**config.mk**
```make
export PLATFORM = asap7
export DESIGN_NAME = bignum_stream_port_flat
export DESIGN_NICKNAME = d
export VERILOG_FILES = /design/src/rtl/bignum_stream_port_if.sv /design/src/rtl/bignum_stream_port.sv /design/src/flat_wrapper.sv
export SDC_FILE = /design/constraint.sdc
export NUM_CORES = 1
export LEC_CHECK = 0
export BUFFER_PORTS_ARGS = -buffer_cell BUFx2_ASAP7_75t_R
export CAP_MARGIN = 30
export CORE_MARGIN = 0.5
export CORE_UTILIZATION = 35
export CORNER = TC
export DETAILED_ROUTE_END_ITERATION = 7
export HOLD_SLACK_MARGIN = 6.0
export PLACE_DENSITY_LB_ADDON = 0.25
export SYNTH_ARGS = -nofsm -noshare
export SYNTH_HDL_FRONTEND = slang
export SYNTH_SLANG_ARGS = --single-unit
```
**constraint.sdc**
```tcl
# times in ps, capacitances in fF
create_clock -name i_clk -period 540 [get_ports i_clk]
set_clock_uncertainty 15 [all_clocks]
set_input_delay 27 -clock i_clk [delete_from_list [all_inputs] [get_ports i_clk]]
set_output_delay 27 -clock i_clk [all_outputs]
set_load 2 [all_outputs]
```
**src/rtl/bignum_stream_port_if.sv**
```systemverilog
// bignum_stream_port_if: command, operand/result stream, adder handshake and SRAM bus of the stream port.
interface bignum_stream_port_if #(parameter int ADRBW = 20, parameter int WRDBW = 16, parameter int VARBW = 17);
  logic             i_start;
  logic             i_sub;
  logic [VARBW-1:0] i_varsize;
  logic [ADRBW-1:0] i_x1addr;
  logic [ADRBW-1:0] i_x2addr;
  logic [ADRBW-1:0] i_x3addr;
  logic             o_busy;
  logic             i_in_valid;
  logic [WRDBW-1:0] i_in_data;
  logic             o_in_ready;
  logic             o_out_valid;
  logic [WRDBW-1:0] o_out_data;
  logic             i_out_ready;
  logic             o_calc_valid;
  logic             o_calc_sub;
  logic             i_calc_done;
  logic             o_own;
  logic             o_wen;
  logic [ADRBW-1:0] o_addr;
  logic [WRDBW-1:0] o_wdata;
  logic [WRDBW-1:0] i_rdata;
  modport slave (
    input  i_start, i_sub, i_varsize, i_x1addr, i_x2addr, i_x3addr, i_in_valid, i_in_data,
           i_out_ready, i_calc_done, i_rdata,
    output o_busy, o_in_ready, o_out_valid, o_out_data, o_calc_valid, o_calc_sub, o_own,
           o_wen, o_addr, o_wdata
  );
  modport master (
    output i_start, i_sub, i_varsize, i_x1addr, i_x2addr, i_x3addr, i_in_valid, i_in_data,
           i_out_ready, i_calc_done, i_rdata,
    input  o_busy, o_in_ready, o_out_valid, o_out_data, o_calc_valid, o_calc_sub, o_own,
           o_wen, o_addr, o_wdata
  );
endinterface

```
**src/rtl/bignum_stream_port.sv**
```systemverilog
// bignum_stream_port: loads x1/x2 into SRAM from a word stream, fires the adder, streams x3 back out.
module bignum_stream_port #(parameter int ADRBW = 20, parameter int WRDBW = 16, parameter int VARBW = 17) (
  input logic              i_clk,
  input logic              i_rst,
  bignum_stream_port_if.slave bus
);
  typedef enum logic [2:0] {IDLE, LOAD1, LOAD2, KICK, WAIT, READ, SEND} state_t;
  state_t           state_q, state_d;
  logic [VARBW-1:0] cnt_q, cnt_d, n_q, n_d;
  logic [ADRBW-1:0] base_q, base_d, x2_q, x2_d, x3_q, x3_d;
  logic [WRDBW-1:0] out_q, out_d;
  logic             sub_q, sub_d, first_q, first_d;
  logic             load, in_hs, out_hs, last_in;
  assign load    = state_q == LOAD1 || state_q == LOAD2;
  assign in_hs   = load && bus.i_in_valid;
  assign out_hs  = state_q == SEND && bus.i_out_ready;
  assign last_in = cnt_q == n_q - VARBW'(1);
  always_comb begin
    state_d = state_q;
    cnt_d   = cnt_q;
    n_d     = n_q;
    base_d  = base_q;
    x2_d    = x2_q;
    x3_d    = x3_q;
    out_d   = out_q;
    sub_d   = sub_q;
    first_d = state_q == KICK;
    case (state_q)
      IDLE: if (bus.i_start && bus.i_varsize != '0) begin
        state_d = LOAD1;
        cnt_d   = '0;
        n_d     = VARBW'(({1'b0, bus.i_varsize} + (VARBW+1)'(WRDBW - 1)) / (VARBW+1)'(WRDBW));
        base_d  = bus.i_x1addr;
        x2_d    = bus.i_x2addr;
        x3_d    = bus.i_x3addr;
        sub_d   = bus.i_sub;
      end
      LOAD1: if (in_hs) begin
        cnt_d   = last_in ? '0 : cnt_q + VARBW'(1);
        state_d = last_in ? LOAD2 : LOAD1;
        base_d  = last_in ? x2_q : base_q;
      end
      LOAD2: if (in_hs) begin
        cnt_d   = cnt_q + VARBW'(1);
        state_d = last_in ? KICK : LOAD2;
      end
      KICK: state_d = WAIT;
      // the adder still reports idle in the first WAIT cycle, so done is only trusted afterwards
      WAIT: if (!first_q && bus.i_calc_done) begin
        state_d = READ;
        cnt_d   = '0;
      end
      READ: begin
        out_d   = bus.i_rdata;
        state_d = SEND;
      end
      SEND: if (out_hs) begin
        cnt_d   = cnt_q + VARBW'(1);
        state_d = cnt_q == n_q ? IDLE : READ;
      end
      default: state_d = IDLE;
    endcase
  end
  always_ff @(posedge i_clk) begin
    if (i_rst) begin
      state_q <= IDLE;
      cnt_q   <= '0;
      n_q     <= '0;
      base_q  <= '0;
      x2_q    <= '0;
      x3_q    <= '0;
      out_q   <= '0;
      sub_q   <= 1'b0;
      first_q <= 1'b0;
    end else begin
      state_q <= state_d;
      cnt_q   <= cnt_d;
      n_q     <= n_d;
      base_q  <= base_d;
      x2_q    <= x2_d;
      x3_q    <= x3_d;
      out_q   <= out_d;
      sub_q   <= sub_d;
      first_q <= first_d;
    end
  end
  assign bus.o_busy       = state_q != IDLE;
  assign bus.o_in_ready   = load;
  assign bus.o_out_valid  = state_q == SEND;
  assign bus.o_out_data   = out_q;
  assign bus.o_calc_valid = state_q == KICK;
  assign bus.o_calc_sub   = sub_q;
  assign bus.o_own        = !(state_q == KICK || state_q == WAIT);
  assign bus.o_wen        = in_hs;
  assign bus.o_wdata      = in_hs ? bus.i_in_data : '0;
  assign bus.o_addr       = load ? base_q + ADRBW'(cnt_q)
                          : (state_q == READ || state_q == SEND) ? x3_q + ADRBW'(cnt_q) : '0;
endmodule

```
**src/flat_wrapper.sv**
```systemverilog
// flat-port wrapper written by rule: the top's interface ports become plain ports
module bignum_stream_port_flat 
#(parameter int ADRBW = 20, parameter int WRDBW = 16, parameter int VARBW = 17)
  (i_clk, i_rst, bus_i_start, bus_i_sub, bus_i_varsize, bus_i_x1addr, bus_i_x2addr, bus_i_x3addr, bus_i_in_valid, bus_i_in_data, bus_i_out_ready, bus_i_calc_done, bus_i_rdata, bus_o_busy, bus_o_in_ready, bus_o_out_valid, bus_o_out_data, bus_o_calc_valid, bus_o_calc_sub, bus_o_own, bus_o_wen, bus_o_addr, bus_o_wdata);
  bignum_stream_port_if #(.ADRBW(ADRBW), .WRDBW(WRDBW), .VARBW(VARBW)) bus_i ();
  input logic i_clk;
  input logic i_rst;
  input wire logic [$bits(bus_i.i_start)-1:0] bus_i_start;
  input wire logic [$bits(bus_i.i_sub)-1:0] bus_i_sub;
  input wire logic [$bits(bus_i.i_varsize)-1:0] bus_i_varsize;
  input wire logic [$bits(bus_i.i_x1addr)-1:0] bus_i_x1addr;
  input wire logic [$bits(bus_i.i_x2addr)-1:0] bus_i_x2addr;
  input wire logic [$bits(bus_i.i_x3addr)-1:0] bus_i_x3addr;
  input wire logic [$bits(bus_i.i_in_valid)-1:0] bus_i_in_valid;
  input wire logic [$bits(bus_i.i_in_data)-1:0] bus_i_in_data;
  input wire logic [$bits(bus_i.i_out_ready)-1:0] bus_i_out_ready;
  input wire logic [$bits(bus_i.i_calc_done)-1:0] bus_i_calc_done;
  input wire logic [$bits(bus_i.i_rdata)-1:0] bus_i_rdata;
  output wire logic [$bits(bus_i.o_busy)-1:0] bus_o_busy;
  output wire logic [$bits(bus_i.o_in_ready)-1:0] bus_o_in_ready;
  output wire logic [$bits(bus_i.o_out_valid)-1:0] bus_o_out_valid;
  output wire logic [$bits(bus_i.o_out_data)-1:0] bus_o_out_data;
  output wire logic [$bits(bus_i.o_calc_valid)-1:0] bus_o_calc_valid;
  output wire logic [$bits(bus_i.o_calc_sub)-1:0] bus_o_calc_sub;
  output wire logic [$bits(bus_i.o_own)-1:0] bus_o_own;
  output wire logic [$bits(bus_i.o_wen)-1:0] bus_o_wen;
  output wire logic [$bits(bus_i.o_addr)-1:0] bus_o_addr;
  output wire logic [$bits(bus_i.o_wdata)-1:0] bus_o_wdata;
  assign bus_i.i_start = bus_i_start;
  assign bus_i.i_sub = bus_i_sub;
  assign bus_i.i_varsize = bus_i_varsize;
  assign bus_i.i_x1addr = bus_i_x1addr;
  assign bus_i.i_x2addr = bus_i_x2addr;
  assign bus_i.i_x3addr = bus_i_x3addr;
  assign bus_i.i_in_valid = bus_i_in_valid;
  assign bus_i.i_in_data = bus_i_in_data;
  assign bus_i.i_out_ready = bus_i_out_ready;
  assign bus_i.i_calc_done = bus_i_calc_done;
  assign bus_i.i_rdata = bus_i_rdata;
  assign bus_o_busy = bus_i.o_busy;
  assign bus_o_in_ready = bus_i.o_in_ready;
  assign bus_o_out_valid = bus_i.o_out_valid;
  assign bus_o_out_data = bus_i.o_out_data;
  assign bus_o_calc_valid = bus_i.o_calc_valid;
  assign bus_o_calc_sub = bus_i.o_calc_sub;
  assign bus_o_own = bus_i.o_own;
  assign bus_o_wen = bus_i.o_wen;
  assign bus_o_addr = bus_i.o_addr;
  assign bus_o_wdata = bus_i.o_wdata;
  bignum_stream_port #(.ADRBW(ADRBW), .WRDBW(WRDBW), .VARBW(VARBW)) u_core (.i_clk(i_clk), .i_rst(i_rst), .bus(bus_i));
endmodule
```
==> results of run 1 <==
cell usage in the layout, fill, tap and decap left out, types with 41 or more instances in the layout:
master	instances
OA21x2	54
OA211x2	89
NAND2x1	120
XOR2x2	43
AND3x1	41
DFFHQNx1	108
XNOR2x2	68
BUFx2	402
INVx1	49
through the flow:
step / hold slack, ps / instance area (µm²) / power, mW / setup slack, ps / instances
2_1_floorplan: 30.19 / 125.3 / 0.4804 / 104.5 / 966
3_3_place_gp: 47.67 / 138.2 / 0.5189 / 68.33 / 1223
3_5_place_dp: 47.82 / 138.2 / 0.5190 / 63.27 / 1223
4_1_cts: 6.792 / 156.7 / 0.6908 / 6.225 / 1464
5_1_grt: 6.282 / 156.8 / 0.7122 / 2.835 / 1465
6_report: 11.21 / 156.8 / 0.6899 / 20.98 / 1465
final cells by class:
type | instances | area [µm²]
clock buffers | 13 | 1.837
inverters | 51 | 2.260
well taps | 138 | 4.024
fillers | 1808 | 194.3
flip-flops and latches | 112 | 32.72
clock inverters | 1 | 0.07290
repair buffers | 422 | 31.07
multi-input cells | 728 | 84.80
worst paths after layout:
path	endpoint
worst max-delay path	bus_o_addr[19]
worst min-delay path	u_core.n_q[11]
worst max register to register	u_core.base_q[10]
worst min register to register	u_core.n_q[12]
kinds of logic after synthesis:
kind of cell               after synthesis  synth area share
and+or+nand+nor                        332            0.2511
AOI/OAI and AO/OA                      254            0.2496
buffers and inverters                  126           0.06260
xor gates and xnor gates               112            0.1435
DFF                                    112            0.2606
adders and majority gates               30           0.03258
flip-flops by register name (all words and copies together), names as in the netlist:
name / count
u_core.n_q: 14
u_core.x2_q: 20
u_core.first_q: 1
u_core.x3_q: 20
u_core.bus.o_out_data: 16
u_core.base_q: 20
u_core.cnt_q: 17
u_core.state_q: 3
u_core.bus.o_calc_sub: 1
power breakdown:
part,leakage (nW),switching [mW],internal (mW)
clock,2.55,0.0809,0.0667
sequential,25.3,0.0296,0.271
combinational,118,0.106,0.135
total,146,0.217,0.473
what timing repair did:
action | CTS | global route
setup buffers | 1 | 0
setup endpoints to repair | 5 | 1
hold buffers | 226 | 1
cloned | 0 | 0
endpoints found under the hold margin | 93 | 1
resized for setup | 2 | 3
routing by layer:
metal / share of wire / vias to the layer above / routed length, µm
M7: 0 / - / 0
M2: 0.42 / 5610 / 1286
M1: - / 4139 / -
M6: 0 / 0 / 0
M3: 0.48 / 527 / 1455
M4: 0.084 / 74 / 258
M5: 0.020 / 2 / 61
critical path, delay by kind of cell (launching register included):
kind / cells / cell delay (ps)
AOI/OAI and AO/OA: 3 / 102
and+or+nand+nor: 2 / 101
xor gates and xnor gates: 2 / 78
DFF: 1 / 64
buffers and inverters: 2 / 57
==> impl_results.md, run 1 <==
- Leak Pwr: 146.2 nW
- GRT overflow: 0
- Yosys cell types: 47
- Tmin final: 519.0 ps
- Syn nets: 1,084
- Mapped Cells: 966
- Worst Setup SP: u_core.cnt_q[3]
- Nets@finish: 1,442
- GR M2 Demand/Resource: 0.2275
- Synth async-reset ratio: 0
- Layout area overhead: 25.12%
- Pwr/cell area: 4400 nW/µm²
- Worst vdd ir: 0.001348 V
- FF-to-FF Start: u_core.n_q[1]
- I/O pin cnt: 175
- Cells on worst reg2reg path: 9
- Endpoints failing setup: 0
- Worst Path Class, Setup: register to output port
- Slew margin rel.: 0.2549
- Max frequency: about 1.9 GHz
- Final Slew Violations: 0
- Data required, critical path: 498 ps
- RePlAce Congestion: 0.5828
- Setup Total Neg Slack: 0 ps
- M4 global-route usage: 0.02486
- Initial Util: 0.3569
- Htree depth: 3
- Worst setup EP type: output port
- Synth Warn #: 1
- Placeable Area: roughly 350 µm²
- CTS tree: built
- Critical path arrival: 477 ps
- Hold Crit Class: primary input to register
- Worst setup SP type: register
- Status: completed
- ANT cells: 0
- Worst Tran Pin Value: ~240 ps
- Critical path's slowest cell: DFFHQNx1
- IO Port Bufs: 174
- Vias in the first global route: around 9,700
- Vias per cell: 7.066
- Share of the synthesized area in the top cell type: 0.2606
- Count leader, synth: NAND2x1
- Clk pin slew, worst setup/hold paths: 31 ps
- Hold path start: bus_i_varsize[15]
- Hold Crit Depth: 4
- HPWL Detailed: 2.248 mm
- CTS root buf: BUFx4
- Syn Area/Cell: 0.1297 µm²
- Busiest grt layer: M2
- RSZ-0062 raised after global routing: false
- Die area: 396.8 µm²
- First-pass GRT wire length: 4.772 mm
- Clk buf depth: 2
- Worst-Skew Late Latency: 72 ps
- Die Span Y: 19.92 µm
- Sequential element share of the synthesized area: 0.2606
- Routed Antenna Nets: 0
- Yosys reg bits: 112
- Post-Syn Area: 125.3 µm²
- TritonCTS buffer count: 9
- Commonest cells post-synth: NAND2x1 (120), DFFHQNx1 (112), OA211x2 (89)
- Crit-path cells: BUFx3, XNOR2x2, OR5x1, OA33x2, OA211x2, OR4x1, XOR2x2, AO32x1, BUFx2
- GR Util M3: 0.1890
- Drt initial violations: 220
- Cell taking the most area after synthesis: DFFHQNx1
- Share of cells above drive strength 1: 0.6081
- CP max FO: 11
- Routed wire per std cell: ~2.1 µm
- Routed via count: 10,350
- Router iterations before antenna repair: 4
- Drc violations: 0
- Fin util: 0.4465
- Sink Count: between 100 and 150
- Max Cap Viol: 0
- Final hold vios: 0
- Worst R2R Setup Slack: 58 ps
- Period utilization: 0.9611
- Total track usage: 0.09462
- Most common flop cell mapped by yosys: DFFHQNx1
- Area contributors post-synth: DFFHQNx1 (26%), XNOR2x2 (8.7%), NAND2x1 (8.4%)
- Largest net degree at the start of global routing: 74
- Largest stage delay on the critical path: about 64 ps
- Die X-Extent: roughly 20 µm
- Num rows: just under 70
- Routed WL: 3.061 mm
No activity file was read; power rests on OpenSTA's default activity.
==> run 2: changes to the inputs <==
--- a/config.mk
+++ b/config.mk
@@ -8,11 +8,11 @@
 export BUFFER_PORTS_ARGS = -buffer_cell BUFx2_ASAP7_75t_R
 export CAP_MARGIN = 30
 export CORE_MARGIN = 0.5
-export CORE_UTILIZATION = 35
+export CORE_UTILIZATION = 25
 export CORNER = TC
+export CTS_BUF_LIST = BUFx16f_ASAP7_75t_R
 export DETAILED_ROUTE_END_ITERATION = 7
 export HOLD_SLACK_MARGIN = 6.0
-export PLACE_DENSITY_LB_ADDON = 0.25
 export SYNTH_ARGS = -nofsm -noshare
 export SYNTH_HDL_FRONTEND = slang
 export SYNTH_SLANG_ARGS = --single-unit
==> run 2 against run 1 <==
  * Non-clock buffer count down 120
  * Routed wire length grew 3.2%
  * Critical endpoint is now bus_o_addr[18]
  * Cell count shrank 6.3%
  * Critical path type unchanged
  * Sequential power about the same
  * Die area increased by 38%
  * Sequential share of layout area is 0.61 points higher
  * Clock power rose by 76%
  * Design area fell by 3.0%
==> impl_results.md, run 2 (synthesis gave the netlist of run 1 again) <==
- Worst Path Class, Setup: register to output port
- Final hold vios: 0 (unchanged)
- Pwr/cell area: 5163 nW/µm² (+17%)
- Worst-Skew Late Latency: 53 ps (-19 ps)
- First-pass GRT wire length: 4.763 mm (-0.19%)
- Worst Tran Pin Value: 196.7 ps (-41.77 ps)
- Status: completed
- Die area: 547.0 µm² (+38%)
- Worst setup EP type: output port
- Placed Area: 139.4 µm² (+0.91%)
- Post-CTS Setup Bufs: 0 (-1)
- Vias in the first global route: 8,916 (-7.7%)
- Htree depth: 3 (unchanged)
- Leak Pwr: 139.6 nW (-4.5%)
- Tmin final: 518.4 ps (-0.6636 ps)
- Final Slew Violations: 0 (unchanged)
- Largest stage delay on the critical path: 77 ps (+13 ps)
- M2 wire length: 1.455 mm (+13%)
- Hold path start: bus_i_x3addr[8]
- Nets@finish: 1,322 (-8.3%)
- Post-route cell area: 152.1 µm² (-3.0%)
- Critical path's slowest cell: DFFHQNx1
- Layout area overhead: 21.36%
- TritonCTS buffer count: 9 (unchanged)
- Cells on worst reg2reg path: 7 (-2)
- GRT overflow: 0 (unchanged)
- Routed WL: 3.159 mm (+3.2%)
- CTS tree: built
- Placeable Area: 493.8 µm² (+41%)
- Initial Util: 0.2538 (-0.1031)
- Die X-Extent: 23.39 µm (+17%)
- Drc violations: 0 (unchanged)
- Crit-path cells: INVx2, FAx1, MAJx2, OA211x2, OA211x2, OR4x1, OA211x2, AO211x2, OR3x1, BUFx2
- Most common cell after layout, fill and taps aside: BUFx2
- Clk pin slew, worst setup/hold paths: 17 ps (-14 ps)
- Routed Antenna Nets: 0 (unchanged)
- Drt initial violations: 179 (-19%)
- Commonest cells after routing, fill and taps aside: BUFx2 (277), NAND2x1 (120), DFFHQNx1 (112), OA211x2 (89), XNOR2x2 (68)
- Top Registers: u_core.base_q: 20 flops, u_core.x2_q: 20 flops, u_core.x3_q: 20 flops
- Cell mode on critical path: OA211x2
- FF-to-FF Start: u_core.n_q[1]
- Hold Crit Class: primary input to register
- Data required, critical path: 498 ps (about the same)
- IO Port Bufs: 174 (unchanged)
- I/O pin cnt: 175 (unchanged)
- CP max FO: 8 (-3)
- Max Cap Viol: 0 (unchanged)
- Final Total Pwr: 785.2 µW (+14%)
- CTS root buf: BUFx16f
- Clk buf depth: 2 (unchanged)
- Router iterations before antenna repair: 4 (unchanged)
- Worst R2R End: u_core.base_q[6]
- Period utilization: 0.9599 (-0.001229)
- HPWL Detailed: 2.480 mm (+10%)
- Hold Crit Depth: 3 (-1)
- Slew margin rel.: 0.3855 (+0.1305)
- RePlAce Congestion: 0.5665 (-2.8%)
- Num rows: 82 (+19%)
- Total track usage: 0.06856 (-0.02605)
- Endpoint, Worst Hold: u_core.x3_q[8]
- Worst vdd ir: 0.002077 V (+54%)
- M4 WL: 240 µm (-7.0%)
- Max frequency: 1.929 GHz (+0.13%)
- ANT cells: 0 (unchanged)
- Vias per cell: 7.170 (+1.5%)
- Setup Total Neg Slack: 0 ps (unchanged)
- Worst R2R Setup Slack: 68 ps (+10 ps)
- Die Span Y: 23.39 µm (+17%)
- DR WL M3: 1.385 mm (-4.8%)
- Worst setup SP type: register
- Critical path arrival: 476 ps (about the same)
- Sink Count: 112 (unchanged)
- Endpoints failing setup: 0 (unchanged)
- RSZ-0062 raised after global routing: false
- Routed via count: 9,844 (-4.9%)
- Worst hold margin: 10.76 ps (-0.4421 ps)
- Share of cells above drive strength 1: 0.5666 (-0.04155)
- Routed wire per std cell: 2.301 µm (+10%)
- Largest net degree at the start of global routing: 42 (-43%)
==> run 2: cell types whose count changed in the layout (fill, tap and decap cells not counted), moves of 2 or more <==
cell          change
BUFx3             +3
INVx13            +2
CKINVDCx6p67      +2
DFFHQNx2          -4
BUFx16f           +9
BUFx4             -9
BUFx10            -2
DFFHQNx1          +4
BUFx2           -125
==> run 2: where the power goes <==
part           internal (mW)  total, mW  switching (mW)
Combinational          0.120      0.222           0.102
Clock                  0.131      0.260           0.128
Sequential             0.273      0.304          0.0301
==> run 2: how the worst max path moves through the flow <==
| stage | start | endpoint | depth (start not counted) |
|---|---|---|---|
| after floorplan | u_core.cnt_q[1] | bus_o_addr[18] | 9 |
| after global placement | u_core.cnt_q[1] | bus_o_addr[18] | 10 |
| after detailed placement | u_core.cnt_q[1] | bus_o_addr[18] | 10 |
| after CTS | u_core.cnt_q[1] | bus_o_addr[18] | 10 |
| after global routing | u_core.cnt_q[1] | bus_o_addr[18] | 10 |
| final | u_core.cnt_q[1] | bus_o_addr[18] | 10 |
==> run 2: layout make-up <==
cell class,count,area [µm²]
Clock buffer,9,2.887
Clock inverter,7,2.245
Fill cell,2236,341.7
Inverter,51,2.260
Multi-Input combinational cell,728,84.80
Sequential cell,112,32.66
Tap cell,164,4.782
Timing Repair Buffer,302,22.44
==> run 2: repair_timing <==
action / in CTS / in global routing
hold buffers: 103 / 0
endpoints found under the hold margin: 57 / 0
setup endpoints to repair: 0 / 3
gates resized for setup: 0 / 1
==> run 2: stage by stage <==
step | std cells | util | worst slack [ps]
finish | 1373 | 0.3080 | 21.64
CTS | 1373 | 0.3079 | 2.569
floorplan | 966 | - | 104.5
detailed placement | 1254 | 0.2823 | 63.70
global placement | 1254 | 0.2823 | 67.10
global route | 1373 | 0.3080 | 5.948
==> run 2: per-layer routing <==
layer / GRT usage / share of wire
M2: 0.1765 / 0.46
M3: 0.1237 / 0.44
M4: 0.01739 / 0.076
M5: 0.01797 / 0.025
M6: 0 / 0
M7: 0 / 0
==> run 2: worst max-delay path, delay by kind of cell (launching register included) <==
family,cells,cell delay (ps)
DFF,1,77
AOI/OAI and AO/OA,4,138
buffers and inverters,2,51
adders and majority gates,2,70
and+or+nand+nor,2,85
==> run 3: changes to the inputs <==
==> constraint.sdc (replaced) <==
# times in ps, capacitances in fF
create_clock -name i_clk -period 520 [get_ports i_clk]
set_clock_uncertainty 15 [all_clocks]
set_input_delay 26 -clock i_clk [delete_from_list [all_inputs] [get_ports i_clk]]
set_output_delay 26 -clock i_clk [all_outputs]
set_load 2 [all_outputs]
==> run 3 against run 2 <==
  * Global-route usage about the same
  * Clock power up 3%
  * Design area rose by 0.13%
  * Core utilization about the same
  * First-iteration DRC count shrank 23%
  * Highest routed layer unchanged
==> impl_results.md, run 3 (synthesis gave the netlist of run 1 again) <==
- Status: completed
- CTS tree: built
- IO Port Bufs: 174 (unchanged)
- Die Span Y: 23.39 µm (unchanged)
- Die area: 547.0 µm² (unchanged)
- Nets@finish: 1,323 (+0.076%)
- Placed instance count: 1,255 (+0.080%)
- Worst R2R End: u_core.cnt_q[11]
- GRT overflow: 0 (unchanged)
- Slew margin rel.: 0.5028 (+0.1173)
- Drc violations: 0 (unchanged)
- Max Cap Viol: 0 (unchanged)
- P_sw: 268.4 µW (+3.3%)
- Pwr/cell area: 5348 nW/µm² (+3.6%)
- Routed via count: 9,850 (+0.061%)
- Hold Crit Class: primary input to register
- Register area: 32.67 µm² (about the same)
- Cell Int Power: 545.7 µW (+3.9%)
- Share of cells above drive strength 1: 0.5669 (about the same)
- ANT cells: 0 (unchanged)
- Clock Power Share: 0.327 (-0.004)
- First-pass GRT wire length: 4.738 mm (-0.52%)
- Period utilization: 0.9688
- Largest net degree at the start of global routing: 44 (+4.8%)
- Hold Crit Depth: 3 (unchanged)
- Layout area overhead: 21.53%
- Drt initial violations: 137 (-23%)
- Clk pin slew, worst setup/hold paths: 17 ps (about the same)
- Initial Util: 0.2538 (unchanged)
- I/O pin cnt: 175 (unchanged)
- Htree depth: 3 (unchanged)
- Placeable Area: 493.8 µm² (unchanged)
- Routed WL: 3.136 mm (-0.73%)
- Worst vdd ir: 0.002298 V (+11%)
- Logic pwr share: 0.285 (+0.002)
- Final hold vios: 0 (unchanged)
- RSZ-0062 raised after global routing: false
- Clk buf depth: 2 (unchanged)
- Worst Path Class, Setup: register to output port
- Router iterations before antenna repair: 4 (unchanged)
- CP max FO: 5 (-3)
- RePlAce Congestion: 0.5779 (+2.0%)
- CTS root buf: BUFx16f
- Endpoints failing setup: 0 (unchanged)
- Hold path start: bus_i_x3addr[1]
- Num rows: 82 (unchanged)
- Max frequency: 1.985 GHz
- FF-to-FF Start: u_core.cnt_q[5]
- Routed wire per std cell: 2.282 µm (-0.80%)
- Critical path arrival: 463 ps (-14 ps)
- Endpoint, Worst Hold: u_core.x3_q[1]
- Worst setup EP type: output port
- Vias in the first global route: 8,887 (-0.33%)
- Setup Total Neg Slack: 0 ps (unchanged)
- TritonCTS buffer count: 9 (unchanged)
- Worst-Skew Late Latency: 54 ps (about the same)
- Post-route cell area: 152.3 µm² (+0.13%)
- Routed Antenna Nets: 0 (unchanged)
- Top Registers: u_core.base_q: 20 flops, u_core.x2_q: 20 flops, u_core.x3_q: 20 flops
- Tmin final: 503.8 ps
- Worst Tran Pin Value: 159.1 ps (-37.54 ps)
- Total track usage: 0.06849 (-0.00007326)
- Worst R2R Setup Slack: 71 ps (+3 ps)
- HPWL Detailed: 2.464 mm (-0.66%)
- Commonest cells after routing, fill and taps aside: BUFx2 (275), NAND2x1 (120), DFFHQNx1 (111), OA211x2 (89), XNOR2x2 (68)
- Sw Share: 0.3297 (-0.001264)
- Die X-Extent: 23.39 µm (unchanged)
- Post-Layout Cell Count: 1,374 (+0.073%)
- Most common cell after layout, fill and taps aside: BUFx2
- Multi-input gate area: 84.80 µm² (unchanged)
- Placed Area: 139.6 µm² (+0.10%)
- # fillers: 2,206 (-1.3%)
- Sink Count: 112 (unchanged)
- Worst setup SP type: register
- Data required, critical path: 479 ps (-19 ps)
- Cells on worst reg2reg path: 8 (+1)
- Final Slew Violations: 0 (unchanged)
- Fin util: 0.3084 (+0.0004130)
- Leak Pwr: 139.9 nW (+0.18%)
- Vias per cell: 7.169 (about the same)
- Sequential Power Share: 0.388 (about the same)
[run 3: cell types whose count changed in the layout (fill, tap and decap cells not counted), moves of 2 or more]
cell	before	now
BUFx3	24	26
INVx13	2	0
BUFx2	277	275
CKINVDCx10	0	2
[run 3: stage by stage]
step / total power, mW / hold WS, ps / worst slack (ps)
final: 0.8143 / 8.972 / 16.20
after global routing: 0.8397 / 7.328 / 1.085
after CTS: 0.8181 / 6.775 / 8.687
after detailed placement: 0.5423 / 46.80 / 69.26
after global placement: 0.5419 / 46.70 / 73.31
after floorplan: 0.4989 / 29.19 / 85.51
[run 3: cell type report]
class,instances,share of cell area
Multi-Input combinational cell,728,0.5569
Sequential cell,112,0.2146
Timing Repair Buffer,303,0.1485
Tap cell,164,0.03141
Clock buffer,9,0.01896
Clock inverter,7,0.01494
Inverter,51,0.01475
[run 3: critical path, stage by stage, from the launching register on]
cell and delay (ps):
DFFHQNx1 54, INVx1 30, FAx1 37, MAJx2 37, OA211x2 39, OA211x2 35, OR4x1 58, OA211x2 40
AO211x2 24, OR3x1 29, BUFx2 23
[run 3: how the worst max path moves through the flow]
stage                          startpoint             end  slack, ps
after floorplan           u_core.cnt_q[1]  bus_o_addr[18]         86
after global placement    u_core.cnt_q[0]  bus_o_addr[18]         73
after detailed placement  u_core.cnt_q[0]  bus_o_addr[18]         69
after CTS                 u_core.cnt_q[0]  bus_o_addr[18]          9
after global routing      u_core.cnt_q[1]  bus_o_addr[18]          1
final                     u_core.cnt_q[1]  bus_o_addr[18]         16
[run 3: per-layer routing]
metal | track usage | share of wire | up-vias | wire length (µm)
M1 | - | - | 3903 | -
M4 | 0.01774 | 0.076 | 78 | 239
M6 | 0 | 0 | 0 | 0
M3 | 0.1259 | 0.45 | 533 | 1408
M2 | 0.1740 | 0.45 | 5336 | 1417
M7 | 0 | 0 | - | 0
M5 | 0.01695 | 0.022 | 0 | 70
[run 3: power by group through the flow]
stage / Clock (mW) / Combinational (mW) / Sequential (mW)
6_report: 0.267 / 0.232 / 0.316
5_1_grt: 0.279 / 0.243 / 0.317
4_1_cts: 0.270 / 0.232 / 0.316
3_3_place_gp: 0 / 0.218 / 0.324
3_5_place_dp: 0 / 0.218 / 0.324
2_1_floorplan: 0 / 0.188 / 0.311
[run 3: repair_timing]
item | 4_1_cts | 5_1_grt
setup endpoints to repair | 0 | 1
gates resized for setup | 0 | 1
hold buffers | 101 | 0
endpoints found under the hold margin | 55 | 0
setup buffers | 0 | 2
